### config.mk
export PLATFORM = ihp-sg13g2
export DESIGN_NAME = audio_transport_ctrl
export DESIGN_NICKNAME = d
export VERILOG_FILES = /design/src/rtl/audio_pkg.sv /design/src/rtl/key_sync_edge.sv /design/src/rtl/audio_transport_ctrl.sv
export SDC_FILE = /design/constraint.sdc
export NUM_CORES = 1
export LEC_CHECK = 0
export BUFFER_PORTS_ARGS = -buffer_cell sg13g2_buf_2
export CORE_AREA = 17 17 110 113
export DETAILED_ROUTE_END_ITERATION = 8
export DIE_AREA = 0 0 127 130
export PLACE_DENSITY = 0.77
export SLEW_MARGIN = 10
export SYNTH_ARGS = -nofsm -noshare
export SYNTH_HDL_FRONTEND = slang
export SYNTH_SLANG_ARGS = --single-unit
### constraint.sdc
create_clock -name AUD_BCLK -period 1.25 [get_ports AUD_BCLK]
set_clock_uncertainty 0.1 [all_clocks]
set_input_delay 0.25 -clock AUD_BCLK [delete_from_list [all_inputs] [get_ports AUD_BCLK]]
set_output_delay 0.25 -clock AUD_BCLK [all_outputs]
set_load 0.03 [all_outputs]
### src/rtl/audio_pkg.sv
// Shared types and constants for the audio record/playback transport path.
package audio_pkg;

  localparam int ADDR_W = 18;
  localparam logic [ADDR_W-1:0] ADDR_MAX = '1;
  localparam int SPEED_MIN = 1;

  typedef enum logic [1:0] {
    ST_IDLE = 2'd0,
    ST_REC  = 2'd1,
    ST_PLAY = 2'd2
  } state_e;

endpackage

### src/rtl/key_sync_edge.sv
// Two-flop synchronizer followed by a registered rising-edge detector:
// one single-cycle pulse per key press, however long the key is held.
module key_sync_edge (
  input  logic AUD_BCLK,
  input  logic rst_n,
  input  logic key,
  output logic pulse
);

  logic sync_p0;
  logic sync_p1;
  logic prev_p2;

  always_ff @(posedge AUD_BCLK or negedge rst_n) begin
    if (!rst_n) begin
      sync_p0 <= 1'b0;
      sync_p1 <= 1'b0;
      prev_p2 <= 1'b0;
      pulse   <= 1'b0;
    end else begin
      // p0/p1: metastability settling; p2: previous level for edge detect
      sync_p0 <= key;
      sync_p1 <= sync_p0;
      prev_p2 <= sync_p1;
      pulse   <= sync_p1 & ~prev_p2;
    end
  end

endmodule

### src/rtl/audio_transport_ctrl.sv
// Record/play/idle transport FSM driving the codec control word, with
// recording-length tracking and a saturating playback speed register.
module audio_transport_ctrl
  import audio_pkg::*;
#(
  parameter int ADDR_W    = audio_pkg::ADDR_W,
  parameter int SPEED_MAX = 8
) (
  input  logic              AUD_BCLK,
  input  logic              rst_n,
  input  logic              key_record,
  input  logic              key_play,
  input  logic              key_stop,
  input  logic              key_up,
  input  logic              key_down,
  input  logic [ADDR_W-1:0] address,
  output logic              stop,
  output logic              record,
  output logic              fast,
  output logic [3:0]        rate,
  output logic [ADDR_W-1:0] rec_len,
  output logic [1:0]        state
);

  logic p_record, p_play, p_stop, p_up, p_down;

  key_sync_edge u_key_record (.AUD_BCLK(AUD_BCLK), .rst_n(rst_n), .key(key_record), .pulse(p_record));
  key_sync_edge u_key_play   (.AUD_BCLK(AUD_BCLK), .rst_n(rst_n), .key(key_play),   .pulse(p_play));
  key_sync_edge u_key_stop   (.AUD_BCLK(AUD_BCLK), .rst_n(rst_n), .key(key_stop),   .pulse(p_stop));
  key_sync_edge u_key_up     (.AUD_BCLK(AUD_BCLK), .rst_n(rst_n), .key(key_up),     .pulse(p_up));
  key_sync_edge u_key_down   (.AUD_BCLK(AUD_BCLK), .rst_n(rst_n), .key(key_down),   .pulse(p_down));

  state_e            state_q, state_d;
  logic [3:0]        spd_q, spd_d;
  logic [ADDR_W-1:0] rec_len_d;

  // Saturating speed step; simultaneous up and down cancel out.
  function automatic logic [3:0] spd_step(input logic [3:0] cur, input logic up, input logic dn);
    logic [3:0] nxt;
    nxt = cur;
    if (up && !dn && int'(cur) < SPEED_MAX) begin
      nxt = cur + 4'd1;
    end else if (dn && !up && int'(cur) > SPEED_MIN) begin
      nxt = cur - 4'd1;
    end
    return nxt;
  endfunction

  always_comb begin
    state_d   = state_q;
    rec_len_d = rec_len;
    spd_d     = spd_step(spd_q, p_up, p_down);
    unique case (state_q)
      ST_IDLE: begin
        if (p_stop) begin
          state_d = ST_IDLE;
        end else if (p_record) begin
          state_d = ST_REC;
        end else if (p_play && rec_len != '0) begin
          state_d = ST_PLAY;
        end
      end
      ST_REC: begin
        // On memory full the address is all-ones, so capturing it covers both exits.
        if (p_stop || address == '1) begin
          state_d   = ST_IDLE;
          rec_len_d = address;
        end
      end
      ST_PLAY: begin
        if (p_stop || address >= rec_len) begin
          state_d = ST_IDLE;
        end
      end
      default: state_d = ST_IDLE;
    endcase
  end

  always_ff @(posedge AUD_BCLK or negedge rst_n) begin
    if (!rst_n) begin
      state_q <= ST_IDLE;
      spd_q   <= 4'(SPEED_MIN);
      rec_len <= '0;
      stop    <= 1'b1;
      record  <= 1'b0;
      fast    <= 1'b0;
      rate    <= 4'(SPEED_MIN);
    end else begin
      state_q <= state_d;
      spd_q   <= spd_d;
      rec_len <= rec_len_d;
      // Control word is registered from next-state so it lines up with state.
      stop    <= (state_d == ST_IDLE);
      record  <= (state_d == ST_REC);
      fast    <= (state_d != ST_REC) && (int'(spd_d) > SPEED_MIN);
      rate    <= (state_d == ST_REC) ? 4'(SPEED_MIN) : spd_d;
    end
  end

  assign state = state_q;

endmodule

==> results.toml, run 1 <==
[logic_synthesis]
avgSynthCellArea_um2 = 20.52
synth_cell_type_count = 32
ys_warn_count = 1
yosysMostFrequentCell = "dfrbpq_1"
synthesis.nets = 227
synth_flop_cell = "dfrbpq_1"
synth.area.top_cells = "dfrbpq_1, mux2_1, mux2_2"
synthTopCellsByCount = "dfrbpq_1, o21ai_1, inv_1, nor2_1, nor2b_1"
seq_area_frac_synth_pct = 59.11
synth-seq-cells = 50
synthCells = 202
synth.top_cell.area_share_pct = 59.11
synth.cell_area_um2 = 4144
synth_top_cell_by_area = "dfrbpq_1"

[layout]
synthToLayoutAreaGrowth_pct = 24.82
finish.utilization_pct = 61.55
fill_cells = 419
antenna_cells = 0
multi_input_area_um2 = 1528
regMostFlops = "rec_len"
reg_top3 = "rec_len x18, rate x4, spd_q x4"
num-nets-final = 333
drive_gt1_share_pct = 27.56
fin_cells = 312
seq_area_um2 = 2453
largest_reg_flops = 18

[placement]
gp_congestion = 0.4662
hpwlAfterDp_um = 5660
port_buffers = 51
dp.cells = 290

[setup_path]
cp-start-kind = "register"
cpPeakStageDelay_ps = 240
crit_top_cell = "a221oi_1"
crit_chain = "nand2b_1 -> a221oi_1 -> o21ai_1 -> a21o_1 -> a221oi_1 -> or3_1"
worst-path-max-fanout = 3
cp.arrival_ps = 1280
critPathKind = "register to register"
cp_slowest_cell = "a221oi_1"
endpoint_kind = "register"
worstPathRequired_ps = 1260

[clocking]
cts-root-buf = "buf_4"
cts.path.max_buffers = 2
worstSkewPairLatency_ps = 230
cts.sinks = 50
numCtsBuffers = 9
cts.clk_slew.worst_paths_ps = 50
htreeDepth = 3
cts_tree = "built"

[global_route]
grtUsageTotal_pct = 6.105
antenna_found_initial = 0
grt_pass1_wl_um = 11460
grt_max_degree = 9
grt.overflow.total = 0
grt_pass1_vias = 1873

[floorplan]
die-height_um = 130
start_util_pct = 49.31
row_count = 24
die_w_um = 127
core_area_um2 = 8404
io_pins = 52
die-area_um2 = 16510
tap_cells = 0

[drt]
metal4_length_um = 93
first_pass_iters = 4
wl_metal2_um = 3934
route.metal3.wl_um = 3032
drcViolationCount = 0
drt-initial-drc-count = 67
ant_nets = 0
avgViaCountPerCell = 5.510
wl_per_cell_um = 22.63
vias = 1719
routed_wl_um = 7059

[timing]
finalMaxSlewViolations = 0
fanout_violations = 0
period_share_pct = 101.9
setup_viol = 1
max_slew_margin_pct = 90.94
final_hold_viol_count = 0
layout_min_cycle_time_ps = 1274
fin_setup_tns_ps = -23.88
worst_pin_slew_ps = 227.1
fmax_ghz = 0.7850
fin_ws_ps = -23.88
rsz0062_at_grt = "yes"

[power]
powerDensity_nw_per_um2 = 1029
ir_drop_v = 0.007974
p_leak_nw = 236.7

[job]
cap_violations = 0

[run_status]
failed_checks = "setup timing"
outcome = "finished, violations left"

[worst_hold_path]
hold_class = "register to register"
==> kinds of logic (layout without fill, tap and decap cells) <==
kind of cell | Yosys count | after routing | share of synthesized area [%]
AND/OR/NAND/NOR | 75 | 75 | 17.08
flip-flops | 50 | 50 | 59.11
AO/OA/AOI/OAI | 28 | 28 | 7.047
multiplexers | 19 | 19 | 8.713
buffers and inverters | 19 | 129 | 4.203
XOR/XNOR | 11 | 11 | 3.853
==> final cells by class <==
| type | instances | share of cell area [%] |
|---|---|---|
| Sequential cell | 50 | 47.42 |
| Clock buffer | 9 | 2.525 |
| Multi-Input combinational cell | 133 | 29.53 |
| Timing Repair Buffer | 100 | 18.38 |
| Clock inverter | 6 | 0.6314 |
| Inverter | 14 | 1.508 |
==> worst max-delay path, delay by kind of cell (launching register included) <==
kind,cells,cell delay [ps]
compound gates,4,670
flops,1,190
simple gates,2,210
==> per-layer routing <==
layer	track usage (%)	part of all wire (%)	up-vias
Metal5	0	0	-
Metal3	9.694	43	17
Metal4	0	1.3	0
Metal2	15.25	56	746
Metal1	-	-	956
==> timing repair <==
| action | 4_1_cts | 5_1_grt |
|---|---|---|
| endpoints found under the hold margin | 1 | 4 |
| pin swaps | 5 | 5 |
| endpoints found under the setup margin | 2 | 2 |
| resized for setup | 4 | 0 |
| setup buffers | 2 | 0 |
| hold buffers | 1 | 4 |
==> where the power goes <==
| part | internal (W) | switching [W] |
|---|---|---|
| combinational | 0.000770 | 0.000902 |
| sequential | 0.00278 | 0.000271 |
| clock | 0.000280 | 0.000326 |
| total | 0.00382 | 0.00150 |
==> stage by stage <==
step / worst slack [ps] / hold slack, ps / cell area, um2 / total power [W]
after floorplan: 20.94 / 83.58 / 4144 / 0.004093
after global placement: -179.5 / 83.99 / 4893 / 0.004666
after detailed placement: -178.1 / 84.22 / 4893 / 0.004709
after CTS: -23.33 / 0.1136 / 5108 / 0.005360
after global routing: -107.2 / 101.9 / 5173 / 0.005593
final: -23.88 / 93.34 / 5173 / 0.005323
==> worst paths after layout <==
check | from | to | slack [ps] | depth (start not counted)
min in group asynchronous | rst_n | u_key_down.sync_p0$_DFF_PN0_ | 150 | 1
worst max-delay path | rec_len[7]$_DFFE_PN0P_ | stop$_DFF_PN1_ | -20 | 6
worst min-delay path | u_key_record.sync_p0$_DFF_PN0_ | u_key_record.sync_p1$_DFF_PN0_ | 90 | 0
worst min register to register | u_key_record.sync_p0$_DFF_PN0_ | u_key_record.sync_p1$_DFF_PN0_ | 90 | 0
worst max register to register | rec_len[7]$_DFFE_PN0P_ | stop$_DFF_PN1_ | -20 | 6
max in group asynchronous | rst_n | rec_len[2]$_DFFE_PN0P_ | 610 | 3
==> placed cells by master, fill, tap and decap left out <==
| cell | instances |
|---|---|
| nand2_1 | 8 |
| buf_1 | 34 |
| buf_2 | 55 |
| nor3_1 | 3 |
| mux2_1 | 10 |
| a22oi_1 | 2 |
| dfrbpq_2 | 2 |
| a21oi_2 | 1 |
| buf_8 | 4 |
| inv_2 | 1 |
| nand2b_1 | 9 |
| or2_1 | 2 |
| xor2_1 | 7 |
| buf_4 | 11 |
| a21oi_1 | 3 |
| nor2b_2 | 1 |
| mux2_2 | 9 |
| dfrbpq_1 | 48 |
| or3_1 | 2 |
| xnor2_1 | 4 |
| nand4_1 | 7 |
| nor2b_1 | 12 |
| nand3_1 | 5 |
| nand3b_1 | 1 |
| a21o_1 | 2 |
| nor2_1 | 12 |
| o21ai_1 | 16 |
| a221oi_1 | 4 |
| and2_1 | 2 |
| inv_1 | 19 |
| nor4_1 | 6 |
| and3_1 | 2 |
| dlygate4sd3_1 | 5 |
| nor3_2 | 1 |
| and4_1 | 1 |
| nor4_2 | 1 |
Note: power is estimated with default switching activity, not from simulation.
==> run 2: changes to the inputs <==
--- a/config.mk
+++ b/config.mk
@@ -5,11 +5,12 @@
 export SDC_FILE = /design/constraint.sdc
 export NUM_CORES = 1
 export LEC_CHECK = 0
+export ABC_CLOCK_PERIOD_IN_PS = 1250
 export BUFFER_PORTS_ARGS = -buffer_cell sg13g2_buf_2
 export CORE_AREA = 17 17 110 113
 export DETAILED_ROUTE_END_ITERATION = 8
 export DIE_AREA = 0 0 127 130
-export PLACE_DENSITY = 0.77
+export PLACE_DENSITY_LB_ADDON = 0.08
 export SLEW_MARGIN = 10
 export SYNTH_ARGS = -nofsm -noshare
 export SYNTH_HDL_FRONTEND = slang
==> run 2 against run 1 <==
  * The run now ends clean
  * Combinational power up 3%
  * Die area is the same
  * Largest cell class unchanged
  * Sequential power shrank 1%
  * Sequential share of layout area down 0.25 points
==> results.toml, run 2 (synthesized netlist as in run 1, its figures left out) <==
[layout]
synthToLayoutAreaGrowth_pct = 25.39
design_area_um2 = 5196
antenna_cells = 0
num-nets-final = 337
mostFrequentLayoutCells = "buf_2, dfrbpq_1, buf_1"
finish.utilization_pct = 61.83
largest_reg_flops = 18
final_common_cell = "buf_2"
reg_top3 = "rec_len x18, rate x4, spd_q x4"
regMostFlops = "rec_len"
drive_gt1_share_pct = 25.95

[timing]
worst_pin_slew_ps = 225.5
final_hold_viol_count = 0
finalMaxSlewViolations = 0
max_slew_margin_pct = 91.01
fanout_violations = 0
rsz0062_at_grt = "yes"
setup_viol = 0
fmax_ghz = 0.8228
period_share_pct = 97.23
layout_min_cycle_time_ps = 1215

[drt]
routed_wl_um = 7132
drt-initial-drc-count = 75
wl_per_cell_um = 22.57
drcViolationCount = 0
vias = 1753
first_pass_iters = 4
ant_nets = 0
avgViaCountPerCell = 5.547

[power]
p_int_w = 0.003839
sequentialPowerShare_pct = 56.2
powerDensity_nw_per_um2 = 1031
p_leak_nw = 230.1
clockPowerShare_pct = 11.8
comb_power_share_pct = 32.1
ir_drop_v = 0.006917
p_switching_w = 0.001518
sw_frac_of_total_pct = 28.34

[floorplan]
die-area_um2 = 16510
row_count = 24
die_w_um = 127
start_util_pct = 49.31
io_pins = 52
tap_cells = 0
die-height_um = 130
core_area_um2 = 8404

[clocking]
numCtsBuffers = 9
worstSkewPairLatency_ps = 240
cts.sinks = 50
post-cts-setup-buffers = 0
cts.clk_slew.worst_paths_ps = 50
cts_tree = "built"
htreeDepth = 3
cts.path.max_buffers = 2
cts-root-buf = "buf_4"

[setup_path]
endpoint_kind = "register"
cp-endpoint = "stop$_DFF_PN1_"
worst-path-max-fanout = 4
r2r_setup_slack_ps = 30
timing.rr.start = "rec_len[7]$_DFFE_PN0P_"
worstPathRequired_ps = 1280
cp-start-kind = "register"
cp.arrival_ps = 1240
critPathKind = "register to register"
rr_worst_depth = 6
r2r-end = "stop$_DFF_PN1_"
crit_path_start = "rec_len[7]$_DFFE_PN0P_"

[global_route]
grtUsageTotal_pct = 6.331
grt_max_degree = 9
grt_pass1_wl_um = 11480
antenna_found_initial = 0
grt.overflow.total = 0
grt_pass1_vias = 1884

[placement]
port_buffers = 51
post_dp_cell_area_um2 = 4939
gp_congestion = 0.4948
hpwlAfterDp_um = 5717

[worst_hold_path]
hold_class = "register to register"

[run_status]
outcome = "finished, final reports clean"

[job]
cap_violations = 0
==> run 2: cell types whose count changed in the layout (fill, tap and decap cells not counted), sizes merged <==
cell,previous run,this run
buf,104,108
==> run 2: through the flow <==
step                      cells  TNS, ps  hold slack, ps  power [W]  setup WS, ps
after floorplan             202        0           83.58   0.004093         20.94
after global placement      296    -3682           84.13   0.004737        -166.2
after detailed placement    296    -3787           84.22   0.004760        -178.4
after CTS                   316        0           92.97   0.005402         6.254
after global routing        316   -85.14           102.6   0.005656        -47.02
final                       316        0           93.52   0.005357         34.65
==> run 2: final cells by class <==
cell class	count	area, um2
multi-input cells	133	1531
inverters	14	76.20
flip-flops and latches	50	2451
repair buffers	104	974.3
fillers	450	3208
clock inverters	6	32.66
clock buffers	9	130.6
==> run 2: layer usage <==
metal / up-vias / wire, um / global-route usage, %
Metal3: 18 / 3322 / 10.79
Metal4: 0 / 114 / 0.1103
Metal2: 765 / 3695 / 14.78
Metal1: 970 / - / -
Metal5: - / 0 / 0
==> run 2: worst max-delay path, cell delays in order, from the launching register on <==
cell and delay, ps:
dfrbpq_2 200, buf_1 100, xor2_1 100, nor4_1 220, and2_1 140, a221oi_1 90
or3_1 150
==> run 2: worst min path at each step <==
stage	start	to	depth (start not counted)	slack, ps
after floorplan	u_key_down.sync_p0$_DFF_PN0_	u_key_down.sync_p1$_DFF_PN0_	0	80
after global placement	u_key_down.sync_p0$_DFF_PN0_	u_key_down.sync_p1$_DFF_PN0_	0	80
after detailed placement	u_key_play.sync_p0$_DFF_PN0_	u_key_play.sync_p1$_DFF_PN0_	0	80
after CTS	u_key_play.sync_p0$_DFF_PN0_	u_key_play.sync_p1$_DFF_PN0_	0	90
after global routing	u_key_play.sync_p0$_DFF_PN0_	u_key_play.sync_p1$_DFF_PN0_	0	100
final	u_key_play.sync_p0$_DFF_PN0_	u_key_play.sync_p1$_DFF_PN0_	0	90
==> run 2: power by group through the flow <==
| stage | combinational [W] | clock (W) | sequential [W] |
|---|---|---|---|
| after floorplan | 0.000726 | 0 | 0.00337 |
| after global routing | 0.00188 | 0.000713 | 0.00306 |
| final | 0.00172 | 0.000630 | 0.00301 |
| after CTS | 0.00174 | 0.000654 | 0.00301 |
| after global placement | 0.00171 | 0 | 0.00302 |
| after detailed placement | 0.00172 | 0 | 0.00304 |
==> run 2: repair_timing <==
| action | 4_1_cts | 5_1_grt |
|---|---|---|
| pin swaps | 1 | 4 |
| setup endpoints to repair | 1 | 5 |
| gates resized for setup | 0 | 3 |
| hold endpoints to repair | 5 | 0 |
| hold buffers | 5 | 0 |
==> run 3: changes to the inputs <==
--- a/config.mk
+++ b/config.mk
@@ -5,12 +5,14 @@
 export SDC_FILE = /design/constraint.sdc
 export NUM_CORES = 1
 export LEC_CHECK = 0
+export ABC_AREA = 1
 export ABC_CLOCK_PERIOD_IN_PS = 1250
 export BUFFER_PORTS_ARGS = -buffer_cell sg13g2_buf_2
-export CORE_AREA = 17 17 110 113
+export CORE_AREA = 20 20 114 117
 export DETAILED_ROUTE_END_ITERATION = 8
-export DIE_AREA = 0 0 127 130
+export DIE_AREA = 0 0 134 137
 export PLACE_DENSITY_LB_ADDON = 0.08
+export SETUP_SLACK_MARGIN = 0.5
 export SLEW_MARGIN = 10
 export SYNTH_ARGS = -nofsm -noshare
 export SYNTH_HDL_FRONTEND = slang
==> run 3 against run 2 <==
  * Combinational power up 45%
  * Non-clock buffer count up 21
  * First-iteration DRC count down 15%
  * Clock power up 0.6%
==> results.toml, run 3 <==
[logic_synthesis]
synth-seq-cells = 50
seq_area_frac_synth_pct = 58.14
synth_cell_type_count = 28
yosysMostFrequentCell = "dfrbpq_1"
synth.area.top_cells = "dfrbpq_1, nand2_1, inv_1"
avgSynthCellArea_um2 = 17.20
ys_warn_count = 1
synth.cell_area_um2 = 4213
synthTopCellsByCount = "dfrbpq_1, inv_1, nand2_1, nor2_1, o21ai_1"
synth_flop_cell = "dfrbpq_1"
synth.top_cell.area_share_pct = 58.14
synthCells = 245
synth_top_cell_by_area = "dfrbpq_1"
synthesis.nets = 270

[timing]
worst_pin_slew_ps = 223.4
layout_min_cycle_time_ps = 1155
fanout_violations = 0
rsz0062_at_grt = "yes"
period_share_pct = 92.36
finalMaxSlewViolations = 0
setup_viol = 0
fmax_ghz = 0.8662
fin_setup_tns_ps = 0
final_hold_viol_count = 0
max_slew_margin_pct = 91.09

[job]
cap_violations = 0

[setup_path]
worst-path-max-fanout = 8
crit_path_start = "address[15]"
cp.arrival_ps = 1160
crit_chain = "buf_2 -> inv_1 -> nor4_2 -> nand4_1 -> nand2_2 -> nand2_2 -> buf_8 -> buf_16 -> o21ai_1"
rr_worst_depth = 10
endpoint_kind = "register"
cpPeakStageDelay_ps = 180
crit_top_cell = "nand2_2"
critPathKind = "input port to register"
r2r_setup_slack_ps = 120
cp_slowest_cell = "nand4_1"
timing.rr.start = "rec_len[9]$_DFFE_PN0P_"
cp-start-kind = "input port"
worstPathRequired_ps = 1250
r2r-end = "stop$_DFF_PN1_"

[layout]
synthToLayoutAreaGrowth_pct = 47.07
reg_top3 = "rec_len x18, rate x4, spd_q x4"
final_common_cell = "buf_1"
mostFrequentLayoutCells = "buf_1, inv_1, buf_8"
seq_area_um2 = 2498
drive_gt1_share_pct = 41.47
fill_cells = 357
regMostFlops = "rec_len"
num-nets-final = 401
multi_input_area_um2 = 1464
largest_reg_flops = 18
antenna_cells = 0

[clocking]
cts.clk_slew.worst_paths_ps = 50
worstSkewPairLatency_ps = 230
cts-root-buf = "buf_4"
cts.path.max_buffers = 2
cts.sinks = 50
htreeDepth = 3
cts_tree = "built"
numCtsBuffers = 9

[drt]
avgViaCountPerCell = 5.318
drt-initial-drc-count = 64
wl_metal2_um = 4595
wl_per_cell_um = 22.58
route.metal3.wl_um = 3717
metal4_length_um = 279
drcViolationCount = 0
first_pass_iters = 4
ant_nets = 0
routed_wl_um = 8602
vias = 2026

[worst_hold_path]
hold_class = "register to register"
worstHoldEndpoint = "u_key_up.sync_p1$_DFF_PN0_"
hold_start = "u_key_up.sync_p0$_DFF_PN0_"
min_path_cells = 0

[power]
power_w = 0.006267
powerDensity_nw_per_um2 = 1011
ir_drop_v = 0.01518
p_leak_nw = 205.8

[global_route]
grt_pass1_wl_um = 13110
grt_max_degree = 9
grt.overflow.total = 0
grtUsageTotal_pct = 6.501
antenna_found_initial = 0
grt_pass1_vias = 2098

[run_status]
outcome = "finished, final reports clean"

[floorplan]
die-area_um2 = 18360
tap_cells = 0
io_pins = 52
core_area_um2 = 8491
die_w_um = 134
row_count = 24
start_util_pct = 49.62
die-height_um = 137

[placement]
port_buffers = 51
hpwlAfterDp_um = 5899
gp_congestion = 0.5095
-- run 3: what timing repair did --
action	4_1_cts	5_1_grt
pin swaps	16	14
setup buffers	28	13
gates cloned	0	0
gates resized for setup	93	26
endpoints found under the setup margin	57	57
hold buffers	5	0
hold endpoints to repair	5	0
-- run 3: stage by stage --
stage | cells | setup WS, ps | hold slack (ps) | util (%) | area (um2)
floorplan | 245 | 134.5 | 83.58 | - | 4318
global placement | 319 | -50.39 | 83.74 | 56.82 | 4824
detailed placement | 319 | -71.89 | 84.77 | 56.82 | 4824
CTS | 368 | 102.9 | 92.99 | 69.77 | 5924
global route | 381 | 16.45 | 102.5 | 72.97 | 6196
finish | 381 | 95.49 | 97.46 | 72.97 | 6196
-- run 3: kinds of logic after synthesis --
family,count (synthesis),synth area share (%)
AOI/OAI and AO/OA,34,7.749
xor gates and xnor gates,5,1.723
buffers and inverters,48,9.992
DFF,50,58.14
and+or+nand+nor,108,22.40
-- run 3: final cells by class --
type,count,area share (%)
Clock buffer,10,2.225
Clock inverter,6,0.5271
Inverter,43,4.510
Multi-Input combinational cell,147,23.63
Sequential cell,50,40.32
Timing Repair Buffer,125,28.78
-- run 3: how the worst max path moves through the flow --
stage / end / slack [ps] / depth (start not counted)
3_3_place_gp: stop$_DFF_PN1_ / -50 / 12
6_report: rec_len[8]$_DFFE_PN0P_ / 100 / 9
3_5_place_dp: stop$_DFF_PN1_ / -70 / 12
4_1_cts: stop$_DFF_PN1_ / 100 / 10
5_1_grt: stop$_DFF_PN1_ / 20 / 10
2_1_floorplan: rec_len[17]$_DFFE_PN0P_ / 130 / 9
-- run 3: per-layer routing --
metal | part of all wire [%] | track usage (%) | vias up
Metal1 | - | - | 1093
Metal2 | 53 | 16.07 | 879
Metal3 | 43 | 10.16 | 52
Metal4 | 3.2 | 0.4505 | 2
Metal5 | 0.10 | 0 | -
-- run 3: power by group --
group	internal, W	switching, W
registers	0.00284	0.000305
clock network	0.000288	0.000345
logic	0.00135	0.00114
total	0.00447	0.00179
-- run 3: critical path: cells and delay by family --
family,cells,cell delay (ps)
compound gates,1,100
simple gates,4,510
buf+inv,4,300
